## config.mk

```make
export PLATFORM = ihp-sg13g2
export DESIGN_NAME = fsmc_wave_fifo
export DESIGN_NICKNAME = d
export VERILOG_FILES = /design/src/rtl/fsmc_wave_fifo.sv
export SDC_FILE = /design/constraint.sdc
export NUM_CORES = 1
export LEC_CHECK = 0
export ABC_AREA = 1
export BUFFER_PORTS_ARGS = -buffer_cell sg13g2_buf_2
export CORE_MARGIN = 30
export CORE_UTILIZATION = 47
export DETAILED_ROUTE_END_ITERATION = 10
export HOLD_SLACK_MARGIN = 0.06
export PLACE_DENSITY = 0.63
export SETUP_SLACK_MARGIN = 0.5
export SLEW_MARGIN = 20
export SYNTH_ARGS = -nofsm -noshare
export SYNTH_HDL_FRONTEND = slang
export SYNTH_SLANG_ARGS = --single-unit
```

## constraint.sdc

```tcl
create_clock -name clk -period 2.75 [get_ports clk]
set_clock_uncertainty 0.05 [all_clocks]
set_input_delay 0.55 -clock clk [delete_from_list [all_inputs] [get_ports clk]]
set_output_delay 0.55 -clock clk [all_outputs]
set_load 0.01 [all_outputs]
```

## src/rtl/fsmc_wave_fifo.sv

```systemverilog
// fsmc_wave_fifo
// Register-mapped sample FIFO sitting behind fsmc_interface. MCU writes to the
// data code are buffered and streamed out over valid/ready (first-word
// fall-through). The control, status and level registers are muxed back onto
// fsmc_tx_data for MCU reads.
module fsmc_wave_fifo #(
  parameter int          DEPTH     = 16,
  parameter int          DW        = 16,
  parameter int          LOW_WATER = 4,
  parameter logic [3:0]  CS_DATA   = 4'd0,
  parameter logic [3:0]  CS_CTRL   = 4'd1,
  parameter logic [3:0]  CS_STAT   = 4'd2,
  parameter logic [3:0]  CS_LEVEL  = 4'd3
) (
  input  logic          clk,
  input  logic          reset,
  input  logic [3:0]    fsmc_cs,
  input  logic          fsmc_state,
  input  logic [DW-1:0] fsmc_rx_data,
  output logic [DW-1:0] fsmc_tx_data,
  output logic          out_valid,
  input  logic          out_ready,
  output logic [DW-1:0] out_data,
  output logic          irq
);

  localparam int AW = $clog2(DEPTH);
  localparam int CW = AW + 1;

  // Registered state
  logic          state_q,  state_d;   // previous-cycle fsmc_state
  logic          armed_q,  armed_d;   // fsmc_state seen low since reset
  logic          en_q,     en_d;
  logic          ovf_q,    ovf_d;
  logic [AW-1:0] wr_ptr_q, wr_ptr_d;
  logic [AW-1:0] rd_ptr_q, rd_ptr_d;
  logic [CW-1:0] count_q,  count_d;
  logic          irq_q,    irq_d;
  logic [DW-1:0] tx_q,     tx_d;

  logic [DW-1:0] mem [DEPTH];

  // Decoded strobes
  logic wr_stb, push, ctrl_wr, flush, clr_ovf;
  logic empty, full, pop, push_ok, overflow;

  // A write still in progress when reset releases must not commit, so the
  // edge detector is only armed once fsmc_state has been observed low.
  assign wr_stb   = fsmc_state & ~state_q & armed_q;
  assign push     = wr_stb & (fsmc_cs == CS_DATA);
  assign ctrl_wr  = wr_stb & (fsmc_cs == CS_CTRL);
  assign flush    = ctrl_wr & fsmc_rx_data[1];
  assign clr_ovf  = ctrl_wr & fsmc_rx_data[2];

  assign empty    = (count_q == '0);
  assign full     = (count_q == CW'(DEPTH));

  // Flush wins over a same-cycle pop; a full FIFO still accepts a push when
  // a pop frees the slot in the same cycle.
  assign out_valid = en_q & ~empty;
  assign pop       = out_valid & out_ready & ~flush;
  assign push_ok   = push & (~full | pop);
  assign overflow  = push & full & ~pop;

  assign out_data     = out_valid ? mem[rd_ptr_q] : '0;
  assign fsmc_tx_data = tx_q;
  assign irq          = irq_q;

  // Next-state logic for control, pointers, level, interrupt and read-back
  always_comb begin
    // NOTE: every signal gets a default first so no path leaves it unassigned
    // (which would infer a latch).
    state_d  = fsmc_state;
    armed_d  = armed_q | ~fsmc_state;
    en_d     = en_q;
    ovf_d    = ovf_q;
    wr_ptr_d = wr_ptr_q;
    rd_ptr_d = rd_ptr_q;
    count_d  = count_q;
    tx_d     = '0;

    if (ctrl_wr) en_d = fsmc_rx_data[0];

    // Clear first so a same-cycle overflow overrides it.
    if (clr_ovf)  ovf_d = 1'b0;
    if (overflow) ovf_d = 1'b1;

    if (flush) begin
      wr_ptr_d = '0;
      rd_ptr_d = '0;
      count_d  = '0;
    end else begin
      if (push_ok) wr_ptr_d = wr_ptr_q + AW'(1);
      if (pop)     rd_ptr_d = rd_ptr_q + AW'(1);
      case ({push_ok, pop})
        2'b10:   count_d = count_q + CW'(1);
        2'b01:   count_d = count_q - CW'(1);
        default: count_d = count_q;
      endcase
    end

    irq_d = en_q & (int'(count_q) < LOW_WATER);

    case (fsmc_cs)
      CS_CTRL:  tx_d = DW'(en_q);
      CS_STAT:  tx_d = DW'({en_q, ovf_q, full, empty});
      CS_LEVEL: tx_d = DW'(count_q);
      default:  tx_d = '0;
    endcase
  end

  // State registers with synchronous reset; reset overrides every strobe
  always_ff @(posedge clk) begin
    // NOTE: sequential state uses non-blocking assignments so all flops
    // update together from the same pre-edge values.
    if (reset) begin
      state_q  <= 1'b0;
      armed_q  <= 1'b0;
      en_q     <= 1'b0;
      ovf_q    <= 1'b0;
      wr_ptr_q <= '0;
      rd_ptr_q <= '0;
      count_q  <= '0;
      irq_q    <= 1'b0;
      tx_q     <= '0;
    end else begin
      state_q  <= state_d;
      armed_q  <= armed_d;
      en_q     <= en_d;
      ovf_q    <= ovf_d;
      wr_ptr_q <= wr_ptr_d;
      rd_ptr_q <= rd_ptr_d;
      count_q  <= count_d;
      irq_q    <= irq_d;
      tx_q     <= tx_d;
    end
  end

  // Sample storage written on accepted pushes
  always_ff @(posedge clk) begin
    // NOTE: the RAM is deliberately not reset; pointers and count define
    // which entries are valid, and this lets it map onto block memory.
    if (push_ok && !reset) mem[wr_ptr_q] <= fsmc_rx_data;
  end

endmodule

```

### After elaboration in Yosys (flattened, before gate mapping)

Memories as Yosys holds them, arrays and structs flattened. A register that Yosys moved wholly into a read port is not among the register bits.
Cells that the tools add are included.
W data, S select, Z words.

* bits in registers: 34
* bits in writable memories: 256
* input bits: 24
* word-level logic and storage cells: 58
* memories kept: 1

Memory list
* mem: words 16, width 16, rd ports 1, clocked after Yosys merged registers in 1, write ports 1, RTL line 41 `logic [DW-1:0] mem [DEPTH];`

* add/sub/neg operators: 4
* order comparisons: 1
* equality and inequality tests: 6
* muxes and demuxes: 9
* bitwise gates (word level): 21
* reduce and logical (&&, ||, !) cells: 7

Operators with widths (number)
* $mux W16: 1
* $pmux W5 S3: 1
* $and A1 B1 Y1: 13
* $pmux W5 S2: 1
* $add A4 B1 Y4 const B: 2
* $eq A4 B2 Y1 const B: 2
* $mux W4: 2
* $not A1 Y1: 6
* $add A5 B1 Y5 const B: 1
* $eq A5 B5 Y1 const B: 1
* $logic_not A5 Y1: 1
* $lt A5 B3 Y1 const B: 1
* $sub A5 B1 Y5 const B: 1
* $eq A4 B1 Y1 const B: 1
* $logic_not A4 Y1: 1
* $mux W1: 4
* $reduce_bool A2 Y1: 2
* $eq A2 B1 Y1 const B: 1
* $eq A2 B2 Y1 const B: 1
* $or A1 B1 Y1: 2
* $reduce_or A2 Y1: 1
* $logic_and A1 B1 Y1: 1
* $logic_not A1 Y1: 1

### Logic depth before layout (Yosys ltp)

Gate-level depths: netlist (run 1).

* word-level depth: 12
* mapped depth: 15

### Worst setup path after synthesis (run 1)

No wires, ideal clock.

* path type: input to register
* start: in fsmc_cs[2]
* end: mem mem[6][11]
* data arrival time: 1.495 ns
* setup slack: 1.077 ns
* stages on the path: 14
* buffers on the path: 3
* cell sequence: nor2_2 > nand3_1 > nor2b_2 > nand2_2 > nand2_2 > nand2_2 > nand2_2 > nor2_2 > buf_8 > nand3_1 > buf_4 > buf_8 > nand2_1 > o21ai_1

* cells in the longest elaborated chain, start to end: 10
* elaborated cells between the ends (all ways): 12
* classes of those cells: eq/ne (1); mux (2); bitwise (7); reduce/logical (2)

RTL lines
* from (decl): RTL line 17 `input logic [3:0] fsmc_cs,`
* $eq A4 B1 Y1: RTL line 51 `assign ctrl_wr = wr_stb & (fsmc_cs == CS_CTRL);`
* $and A1 B1 Y1: RTL line 51
* $and A1 B1 Y1: RTL line 52 `assign flush = ctrl_wr & fsmc_rx_data[1];`
* $not A1 Y1: RTL line 61 `assign pop = out_valid & out_ready & ~flush;`
* $and A1 B1 Y1: RTL line 61
* $or A1 B1 Y1: RTL line 62 `assign push_ok = push & (~full | pop);`
* $and A1 B1 Y1 (*): RTL line 62
* $logic_and A1 B1 Y1 (*): RTL line 143 `if (push_ok && !reset) mem[wr_ptr_q] <= fsmc_rx_data;`
* $mux W1 (*): RTL line 143
* $mux W1 (not written as such) (*): RTL line 143
* to (decl): RTL line 41

Mark *: on every way between the ends. The rest lies on a longest branch, timed or not.

==> metrics.md, run 1 <==
| Metric | Value |
|---|---|
| Status | `finished, final reports clean` |
| Main flop type after synthesis | `dfrbpq_1` |
| Die Wd | `a little under 300 um` |
| Largest net degree at the start of global routing | `9` |
| Overall routing resource usage | `7.797%` |
| Via count | `approximately 12000` |
| P_int | `around 0.0080 W` |
| Pins Over Slew Limit | `0` |
| Longest Clk Path Bufs | `3` |
| HP Start | `armed_q$_SDFF_PP0_` |
| Crit Path Max Fanout | `8` |
| Hold endpoint | `armed_q$_SDFF_PP0_` |
| Relative slew slack | `between 70% and 80%` |
| Final Hold Violating Endpoints | `0` |
| Initial drt markers | `~600` |
| Net Sw Power | `about 0.0014 W` |
| Register share of total power | `59.7%` |
| Yosys warning total | `1` |
| Depth of the most critical reg-to-reg path | `14` |
| Combinational fraction of design power | `between 1.5 and 2%` |
| Maximum VDD drop | `around 5.4 mV` |
| Max Freq | `between 400 and 500 MHz` |
| RR Endpoint | `mem[10][10]$_DFFE_PP_` |
| TritonCTS Sinks | `around 280` |
| Seq/Total Area, Yosys | `between 50% and 60%` |
| Register clock-pin slew on the reported worst setup and hold paths | `approximately 0.03 ns` |
| Antenna violations before repair | `0` |
| RSZ-0062 raised after global routing | `true` |
| GP Congestion | `0.4941` |
| CTS root buf | `buf_8` |
| First-pass GRT wire length | `slightly below 80000 um` |
| Final setup TNS | `0 ns` |
| Synth top area cells | `dfrbpq_1 55%, o21ai_1 14%, nand2_1 7.9%` |
| Synth Register Bits | `between 200 and 300` |
| Number of I/O port buffers | `46` |
| Pwr dens | `approximately 310 nW/um^2` |
| Core area | `53350 um^2` |
| Share of cells above drive strength 1 | `9.415%` |
| Largest area contributor in the netlist | `dfrbpq_1` |
| Hold Path Depth | `2` |
| DR WL/cell | `roughly 25 um` |
| Fin nets | `~2100` |
| Metal4 Wirelength | `between 1500 and 2000 um` |
| Synth top cells by count | `393 x o21ai_1, 283 x dfrbpq_1, 275 x nand2_1` |
| Cell family with most CP delay | `buffers and inverters` |
| Vias per inst | `approximately 5.7` |
| Area growth syn-to-layout | `18.24%` |
| Worst Setup Start Kind | `flip-flop` |
| Sw frac | `between 10% and 20%` |
| Synthesized cell area | `around 25000 um^2` |
| Static Leak | `1605 nW` |
| Setup ws final | `approximately 0.63 ns` |
| First-pass DRT Iterations | `4` |
| Starting Density | `around 47%` |
| HP Class | `flip-flop to flip-flop` |
| Core Rows | `between 60 and 70` |
| Fin crit share | `77.06%` |
| Worst path arrival time | `~1.5 ns` |
| Max-cap violations | `0` |
| Top Ports | `58` |
| Worst Path Buf+Inv | `5` |
| Taps Inserted | `0` |
| Distinct cells, synth | `24` |
| Worst setup EP type | `output port` |
| Mapped Avg Cell Area | `roughly 16 um^2` |
| Clock Latency Late Sink | `just over 0.3 ns` |
| Final setup violation count | `0` |
| N_diodes | `0` |
| Detailed Route WL | `approximately 52000 um` |
| Total gr overflow | `0` |
| Share of the synthesized area in the top cell type | `between 50% and 60%` |
| Crit path cell chain | `buf_8 > buf_4 > buf_2 > buf_4 > a21oi_1 > o21ai_1 > nand3_1 > nand3_1 > and3_1 > buf_2` |
| Die area | `85200 um^2` |
| H-tree depth | `3` |
| Hpwl dp | `just under 40000 um` |
| Dpl ws | `between 0.3 and 0.4 ns` |
| Slowest cell delay on critical path | `0.24 ns` |
| Number of global-route vias before repair | `11370` |
| Cts bufs inserted | `45` |
| Reg-to-Reg Start | `count_q[0]$_SDFFE_PP0P_` |
| Clk pwr share | `38.6%` |
| Metal2 wire length | `between 20000 and 30000 um` |
| CP required | `around 2.2 ns` |
| Crit-path slowest cell | `dfrbpq_2` |
| Fin crit period | `2.119 ns` |
| Top-count cell post-synth | `o21ai_1` |
| Max-fanout violation count | `0` |
| Crit path kind | `flip-flop to output port` |
| Metal3 wire len | `about 22000 um` |
| Worst slew pin tran | `0.5600 ns` |
| CTS tree | `built` |
| Reg2Reg Setup Slack | `between 0.6 and 0.7 ns` |
| Die Y | `between 200 and 300 um` |
| Fill count | `between 3000 and 4000` |
| Routed Antenna Nets | `0` |
| Post-Syn Instances | `roughly 1600` |
| Drc violations | `0` |
cell families after synthesis:
logic type             count (synthesis)  share of synthesized area, %
AO/OA/AOI/OAI                        539                         19.40
AND/OR/NAND/NOR                      463                         14.89
buffers and inverters                328                         10.68
flip-flops                           283                         54.86
XOR/XNOR                               2                        0.1149
other                                  2                       0.05743
power by group through the flow:
stage	clock (W)	sequential (W)	combinational (W)
3_3_place_gp	0	0.00566	0.000156
5_1_grt	0.00380	0.00561	0.000190
6_report	0.00363	0.00561	0.000165
3_5_place_dp	0	0.00566	0.000156
4_1_cts	0.00366	0.00561	0.000157
2_1_floorplan	0	0.00566	0.000112
worst max path at each step:
stage,end,slack (ns),depth (start not counted)
detailed placement,mem[11][5]$_DFFE_PP_,0.35,11
global route,out_data[9],0.49,9
finish,out_data[6],0.63,10
global placement,mem[2][14]$_DFFE_PP_,0.42,13
CTS,out_data[9],0.47,9
floorplan,mem[6][11]$_DFFE_PP_,1.08,14
cells in the final DEF, fill, tap and decap left out, drive strengths merged:
| cell | instances |
|---|---|
| xnor2 | 2 |
| and3 | 16 |
| nand2 | 283 |
| nand3b | 1 |
| a22oi | 1 |
| nor2b | 6 |
| a21oi | 145 |
| dfrbpq | 283 |
| nor2 | 20 |
| o21ai | 393 |
| nand3 | 125 |
| tielo | 11 |
| nor3 | 10 |
| inv | 177 |
| nand2b | 2 |
| tiehi | 283 |
| buf | 292 |
sequential cells by signal, summed over array words and instances (netlist names), named ones only:
signal / flops
ovf_q: 1
en_q: 1
count_q: 5
state_q: 1
fsmc_tx_data: 5
wr_ptr_q: 4
mem: 256
irq: 1
armed_q: 1
rd_ptr_q: 4
stage by stage:
| step | cells | util [%] | hold WS [ns] | power [W] | area (um^2) |
|---|---|---|---|---|---|
| final | 2050 | 56.01 | 0.2354 | 0.009408 | 29880 |
| after global routing | 2050 | 56.01 | 0.2453 | 0.009602 | 29880 |
| after CTS | 2044 | 55.67 | 0.2391 | 0.009430 | 29700 |
| after detailed placement | 1994 | 51.70 | 0.2306 | 0.005817 | 27580 |
| after global placement | 1994 | 51.70 | 0.2267 | 0.005816 | 27580 |
| after floorplan | 1909 | - | 0.2070 | 0.005769 | 27390 |
layer usage:
layer   vias to the layer above  part of all wire (%)  global-route usage [%]
Metal5                        -                0.0078                       0
Metal4                        2                   3.5                 0.05527
Metal3                      255                    43                   12.39
Metal2                     5282                    53                   19.43
Metal1                     6105                     -                       -
worst min-delay path: stages, from the launching register on:
cell and delay (ns):
dfrbpq_1 0.17, inv_1 0.03, a21oi_1 0.05
layout make-up:
type | count | area [um^2] | share of cell area, %
Inverter | 177 | 970.7 | 3.249
Sequential cell | 283 | 13870 | 46.41
Tie cell | 294 | 2134 | 7.141
Multi-Input combinational cell | 1004 | 8695 | 29.10
Timing Repair Buffer | 242 | 2141 | 7.165
Clock buffer | 50 | 2072 | 6.934
repair_timing:
action                     4_1_cts  5_1_grt
hold buffers                     0        0
pin swaps                        0        1
setup buffers                    0        6
resized for setup               21       42
setup endpoints to repair       16       29
Power figures use the tool's default switching activity.
==> run 2, diff against run 1 <==
==> constraint.sdc (replaced) <==
create_clock -name clk -period 2.2 [get_ports clk]
set_clock_uncertainty 0.05 [all_clocks]
set_input_delay 0.44 -clock clk [delete_from_list [all_inputs] [get_ports clk]]
set_output_delay 0.44 -clock clk [all_outputs]
set_load 0.01 [all_outputs]
==> metrics.md, run 2 (same netlist as run 1, synthesis figures left out) <==
| Metric | Value |
|---|---|
| Status | `finished, final reports clean` |
| Crit path kind | `flip-flop to output port` |
| Biggest register | `mem` |
| Overall routing resource usage | `between 7 and 8%` |
| First-pass DRT Iterations | `5` |
| Fin crit period | `slightly below 2 ns` |
| Max Freq | `513.0 MHz` |
| CP required | `between 1.5 and 2 ns` |
| Die area | `between 80000 and 90000 um^2` |
| Starting Density | `between 40% and 50%` |
| Pins Over Slew Limit | `0` |
| Drc violations | `0` |
| Longest Clk Path Bufs | `3` |
| First-pass GRT wire length | `a little under 80000 um` |
| N_diodes | `0` |
| Area growth syn-to-layout | `29.82%` |
| Die Wd | `291.9 um` |
| GR Util Metal3 | `between 10% and 20%` |
| Initial drt markers | `600` |
| Worst slew pin tran | `roughly 0.32 ns` |
| Final Hold Violating Endpoints | `0` |
| Register clock-pin slew on the reported worst setup and hold paths | `~0.030 ns` |
| Final setup TNS | `0 ns` |
| CTS root buf | `buf_8` |
| Number of global-route vias before repair | `11650` |
| Vias per inst | `around 5.6` |
| Global Route Metal2 Usage | `19.46%` |
| Worst Setup Start Kind | `flip-flop` |
| Top Ports | `just under 60` |
| Design Power | `about 0.012 W` |
| Max reg flops | `around 260` |
| GRT Max-Usage Layer | `Metal2` |
| Core area | `roughly 53000 um^2` |
| Taps Inserted | `0` |
| Share of cells above drive strength 1 | `approximately 15%` |
| Fin nets | `~2100` |
| Metal4 Use GR | `less than 1%` |
| Largest net degree at the start of global routing | `9` |
| Total gr overflow | `0` |
| Relative slew slack | `between 80% and 90%` |
| Pwr dens | `roughly 360 nW/um^2` |
| HP Class | `flip-flop to flip-flop` |
| RSZ-0062 raised after global routing | `true` |
| Cts bufs inserted | `45` |
| Clock Latency Late Sink | `slightly above 0.3 ns` |
| Die Y | `between 200 and 300 um` |
| H-tree depth | `3` |
| CTS tree | `built` |
| Number of I/O port buffers | `46` |
| Worst path arrival time | `1.46 ns` |
| Final setup violation count | `0` |
| TritonCTS Sinks | `around 280` |
| Maximum VDD drop | `between 7 and 8 mV` |
| Max-fanout violation count | `0` |
| Routed Antenna Nets | `0` |
| DR WL/cell | `about 25 um` |
| Hpwl dp | `38300 um` |
| Worst setup EP type | `output port` |
| Crit Path Max Fanout | `6` |
| Most frequent cells in the layout | `393 x o21ai_1, 283 x tiehi, 274 x dfrbpq_1` |
| GP Congestion | `0.4939` |
| Fin crit share | `88.60%` |
| Detailed Route WL | `~53000 um` |
| Antenna violations before repair | `0` |
| Max-cap violations | `0` |
| Via count | `approximately 12000` |
| Commonest non-fill, non-tap cell in the layout | `o21ai_1` |
| Static Leak | `approximately 1500 nW` |
| Core Rows | `61` |
==> run 2: changes by cell type in the layout (fill, tap and decap cells not counted), moves of 4 or more <==
cell,delta
a21oi_1,-20
a21oi_2,+20
and3_1,-4
and3_2,+4
buf_1,-26
buf_16,+24
buf_2,-14
buf_4,+6
buf_8,+81
dfrbpq_1,-6
dfrbpq_2,+6
nand2_1,-5
nand2_2,+5
==> run 2: what timing repair did <==
action / 4_1_cts / 5_1_grt
endpoints found under the setup margin: 170 / 231
pin swaps: 44 / 42
setup buffers: 20 / 41
resized for setup: 181 / 194
hold buffers: 0 / 0
==> run 2: final timing paths <==
check                      startpoint                       end  slack, ns  depth (start not counted)
max                         flip-flop               out_data[0]       0.25                          8
min          rd_ptr_q[3]$_SDFFE_PP0P_  rd_ptr_q[3]$_SDFFE_PP0P_       0.23                          1
max reg2reg   count_q[3]$_SDFFE_PP0P_       mem[7][0]$_DFFE_PP_       0.50                         14
min reg2reg  rd_ptr_q[3]$_SDFFE_PP0P_  rd_ptr_q[3]$_SDFFE_PP0P_       0.23                          1
==> run 2: layout make-up <==
type,count,area [um^2]
clock buffers,50,2072
fillers,2763,20540
inverters,177,985.2
multi-input cells,1004,8825
flip-flops and latches,283,13880
tie cells,294,2134
repair buffers,313,4912
==> run 2: critical path: stages (launching register included) <==
cell,delay (ns)
dfrbpq_2,0.28
buf_16,0.13
buf_4,0.11
a21oi_1,0.04
o21ai_1,0.06
nand3_1,0.22
nand3_1,0.08
and3_2,0.16
buf_8,0.08
==> run 2: stage by stage <==
stage / setup WS, ns / util, % / cell area, um^2 / hold slack [ns] / instances
CTS: 0.2324 / 58.29 / 31100 / 0.2135 / 2080
floorplan: 0.6371 / - / 27390 / 0.2070 / 1909
finish: 0.2508 / 61.50 / 32810 / 0.2322 / 2121
global route: 0.1562 / 61.50 / 32810 / 0.2063 / 2121
global placement: 0.1651 / 52.11 / 27800 / 0.2210 / 2010
detailed placement: 0.1188 / 52.11 / 27800 / 0.2268 / 2010
==> run 2: power by group <==
group	switching (W)	total (W)	internal (W)
combinational	0.000161	0.000209	0.0000473
sequential	0.00000914	0.00702	0.00701
clock	0.00157	0.00457	0.00300
==> run 2: per-layer routing <==
| metal | vias up | wire (um) |
|---|---|---|
| Metal5 | - | 0 |
| Metal4 | 0 | 1904 |
| Metal3 | 272 | 22970 |
| Metal2 | 5269 | 28090 |
| Metal1 | 6262 | - |
==> run 3, diff against run 2 <==
--- a/config.mk
+++ b/config.mk
@@ -9,6 +9,7 @@
 export BUFFER_PORTS_ARGS = -buffer_cell sg13g2_buf_2
 export CORE_MARGIN = 30
 export CORE_UTILIZATION = 47
+export CTS_BUF_LIST = sg13g2_buf_16
 export DETAILED_ROUTE_END_ITERATION = 10
 export HOLD_SLACK_MARGIN = 0.06
 export PLACE_DENSITY = 0.63
==> metrics.md, run 3 (same netlist as run 1, synthesis figures left out) <==
| Metric | Value |
|---|---|
| Relative slew slack | `about 87%` |
| Number of I/O port buffers | `46` |
| Placed Cells | `2010` |
| Share of cells above drive strength 1 | `15.21%` |
| Fin nets | `roughly 2100` |
| Via count | `around 12000` |
| Hold_buf cts | `0` |
| N_diodes | `0` |
| CTS root buf | `buf_16` |
| RSZ-0062 raised after global routing | `true` |
| Die Wd | `just under 300 um` |
| Setup ws final | `0.2990 ns` |
| Crit Path Max Fanout | `7` |
| Taps Inserted | `0` |
| Overall routing resource usage | `about 7.9%` |
| Cell family with most CP delay | `buffers and inverters` |
| Longest Clk Path Bufs | `3` |
| Routed Antenna Nets | `0` |
| Max-fanout violation count | `0` |
| Vias per inst | `5.570` |
| Max reg flops | `between 200 and 300` |
| Max Freq | `526.0 MHz` |
| Total gr overflow | `0` |
| Worst Path Buf+Inv | `4` |
| Core area | `roughly 53000 um^2` |
| Depth of the most critical reg-to-reg path | `14` |
| Number of global-route vias before repair | `approximately 12000` |
| Die Y | `~290 um` |
| Fill count | `around 2800` |
| First-pass DRT Iterations | `5` |
| Die area | `about 85000 um^2` |
| GP Congestion | `0.4939` |
| Largest net degree at the start of global routing | `9` |
| Fin crit period | `~1.9 ns` |
| Most frequent cells in the layout | `393 x o21ai_1, 283 x tiehi, 275 x nand2_1, 275 x dfrbpq_1, 171 x inv_1` |
| Non-Filler Instances | `around 2100` |
| Sequential Area | `13880 um^2` |
| Crit-path slowest cell | `dfrbpq_2` |
| Final setup violation count | `0` |
| Critical Path Stages | `9` |
| Area growth syn-to-layout | `29.46%` |
| Metal2 wire length | `between 20000 and 30000 um` |
| Pwr dens | `between 300 and 400 nW/um^2` |
| Metal3 wire len | `23130 um` |
| Hpwl dp | `roughly 38000 um` |
| Maximum VDD drop | `between 6 and 7 mV` |
| Worst setup EP type | `output port` |
| Cts bufs inserted | `45` |
| Static Leak | `approximately 1500 nW` |
| Initial drt markers | `between 600 and 700` |
| Slowest cell delay on critical path | `0.27 ns` |
| Final Hold Violating Endpoints | `0` |
| Worst Setup Start Kind | `flip-flop` |
| Detailed Route WL | `approximately 53000 um` |
| Hold WS | `around 0.23 ns` |
| Max-cap violations | `0` |
| Post-layout util | `slightly above 60%` |
| Top Ports | `58` |
| Fin crit share | `between 80% and 90%` |
| Final setup TNS | `0 ns` |
| Pins Over Slew Limit | `0` |
| Drc violations | `0` |
| Crit path kind | `flip-flop to output port` |
| Clock Latency Late Sink | `approximately 0.26 ns` |
| Multi-input logic area | `between 8000 and 9000 um^2` |
| TritonCTS Sinks | `about 280` |
| CP most frequent cell | `buf_16` |
| Starting Density | `around 47%` |
| Hold Path Depth | `1` |
| CP required | `roughly 1.7 ns` |
| Status | `finished, final reports clean` |
| Worst slew pin tran | `roughly 0.32 ns` |
| Worst path arrival time | `approximately 1.4 ns` |
| CTS tree | `built` |
| DR WL/cell | `25.16 um` |
| Dpl ws | `0.1188 ns` |
| Antenna violations before repair | `0` |
| Metal4 Wirelength | `between 1500 and 2000 um` |
| H-tree depth | `3` |
| Commonest non-fill, non-tap cell in the layout | `o21ai_1` |
| HP Class | `flip-flop to flip-flop` |
| First-pass GRT wire length | `roughly 80000 um` |
| Crit path cell chain | `buf_16 > buf_16 > buf_16 > a21oi_1 > o21ai_1 > nand3_1 > nand3_1 > and3_2 > buf_8` |
| Register clock-pin slew on the reported worst setup and hold paths | `0.03 ns` |
| Core Rows | `61` |
| Biggest register | `mem` |
-- run 3: changes by cell type in the layout (fill, tap and decap cells not counted), moves of 5 or more --
| cell | previous run | this run |
|---|---|---|
| buf_8 | 93 | 46 |
| a21oi_1 | 123 | 108 |
| a21oi_2 | 22 | 37 |
| buf_1 | 97 | 112 |
| buf_16 | 65 | 78 |
| buf_4 | 29 | 41 |
| buf_2 | 79 | 88 |
| nand2_1 | 270 | 275 |
| nand2_2 | 13 | 8 |
-- run 3: repair_timing --
action                     4_1_cts  5_1_grt
pin swaps                       54       35
setup buffers                   19       44
gates cloned                     0        0
setup endpoints to repair      165      228
resized for setup              207      112
-- run 3: worst register-to-register path, delay by kind of cell (launching register included) --
family / cells / stage delay [ns]
and+or+nand+nor: 9 / 0.72
DFF: 1 / 0.20
AOI/OAI and AO/OA: 1 / 0.11
buffers and inverters: 4 / 0.48
-- run 3: through the flow --
stage,instance area [um^2],total power [W]
floorplan,27390,0.007212
global placement,27800,0.007269
detailed placement,27800,0.007271
CTS,31680,0.01218
global route,32720,0.01240
finish,32720,0.01214
-- run 3: area by class of cell --
type                            instances  share of cell area, %
Clock buffer                           50                  6.932
Inverter                              177                  3.022
Multi-Input combinational cell       1004                  27.17
Sequential cell                       283                  42.42
Tie cell                              294                  6.521
Timing Repair Buffer                  315                  13.94
-- run 3: worst paths after layout --
kind	start	to	slack [ns]
max	flip-flop	out_data[11]	0.30
min	rd_ptr_q[3]$_SDFFE_PP0P_	rd_ptr_q[3]$_SDFFE_PP0P_	0.23
max reg2reg	count_q[0]$_SDFFE_PP0P_	mem[7][0]$_DFFE_PP_	0.50
min reg2reg	rd_ptr_q[3]$_SDFFE_PP0P_	rd_ptr_q[3]$_SDFFE_PP0P_	0.23
-- run 3: routing by layer --
layer   global-route usage, %  share of wire, %
Metal2                  19.57                54
Metal3                  12.80                43
Metal4                0.06531               3.0
Metal5                      0             0.037
-- run 3: where the power goes --
part,total (W),internal (W),switching (W)
clock,0.00491,0.00330,0.00160
combinational,0.000209,0.0000472,0.000162
sequential,0.00702,0.00701,0.00000937
total,0.0121,0.0104,0.00178
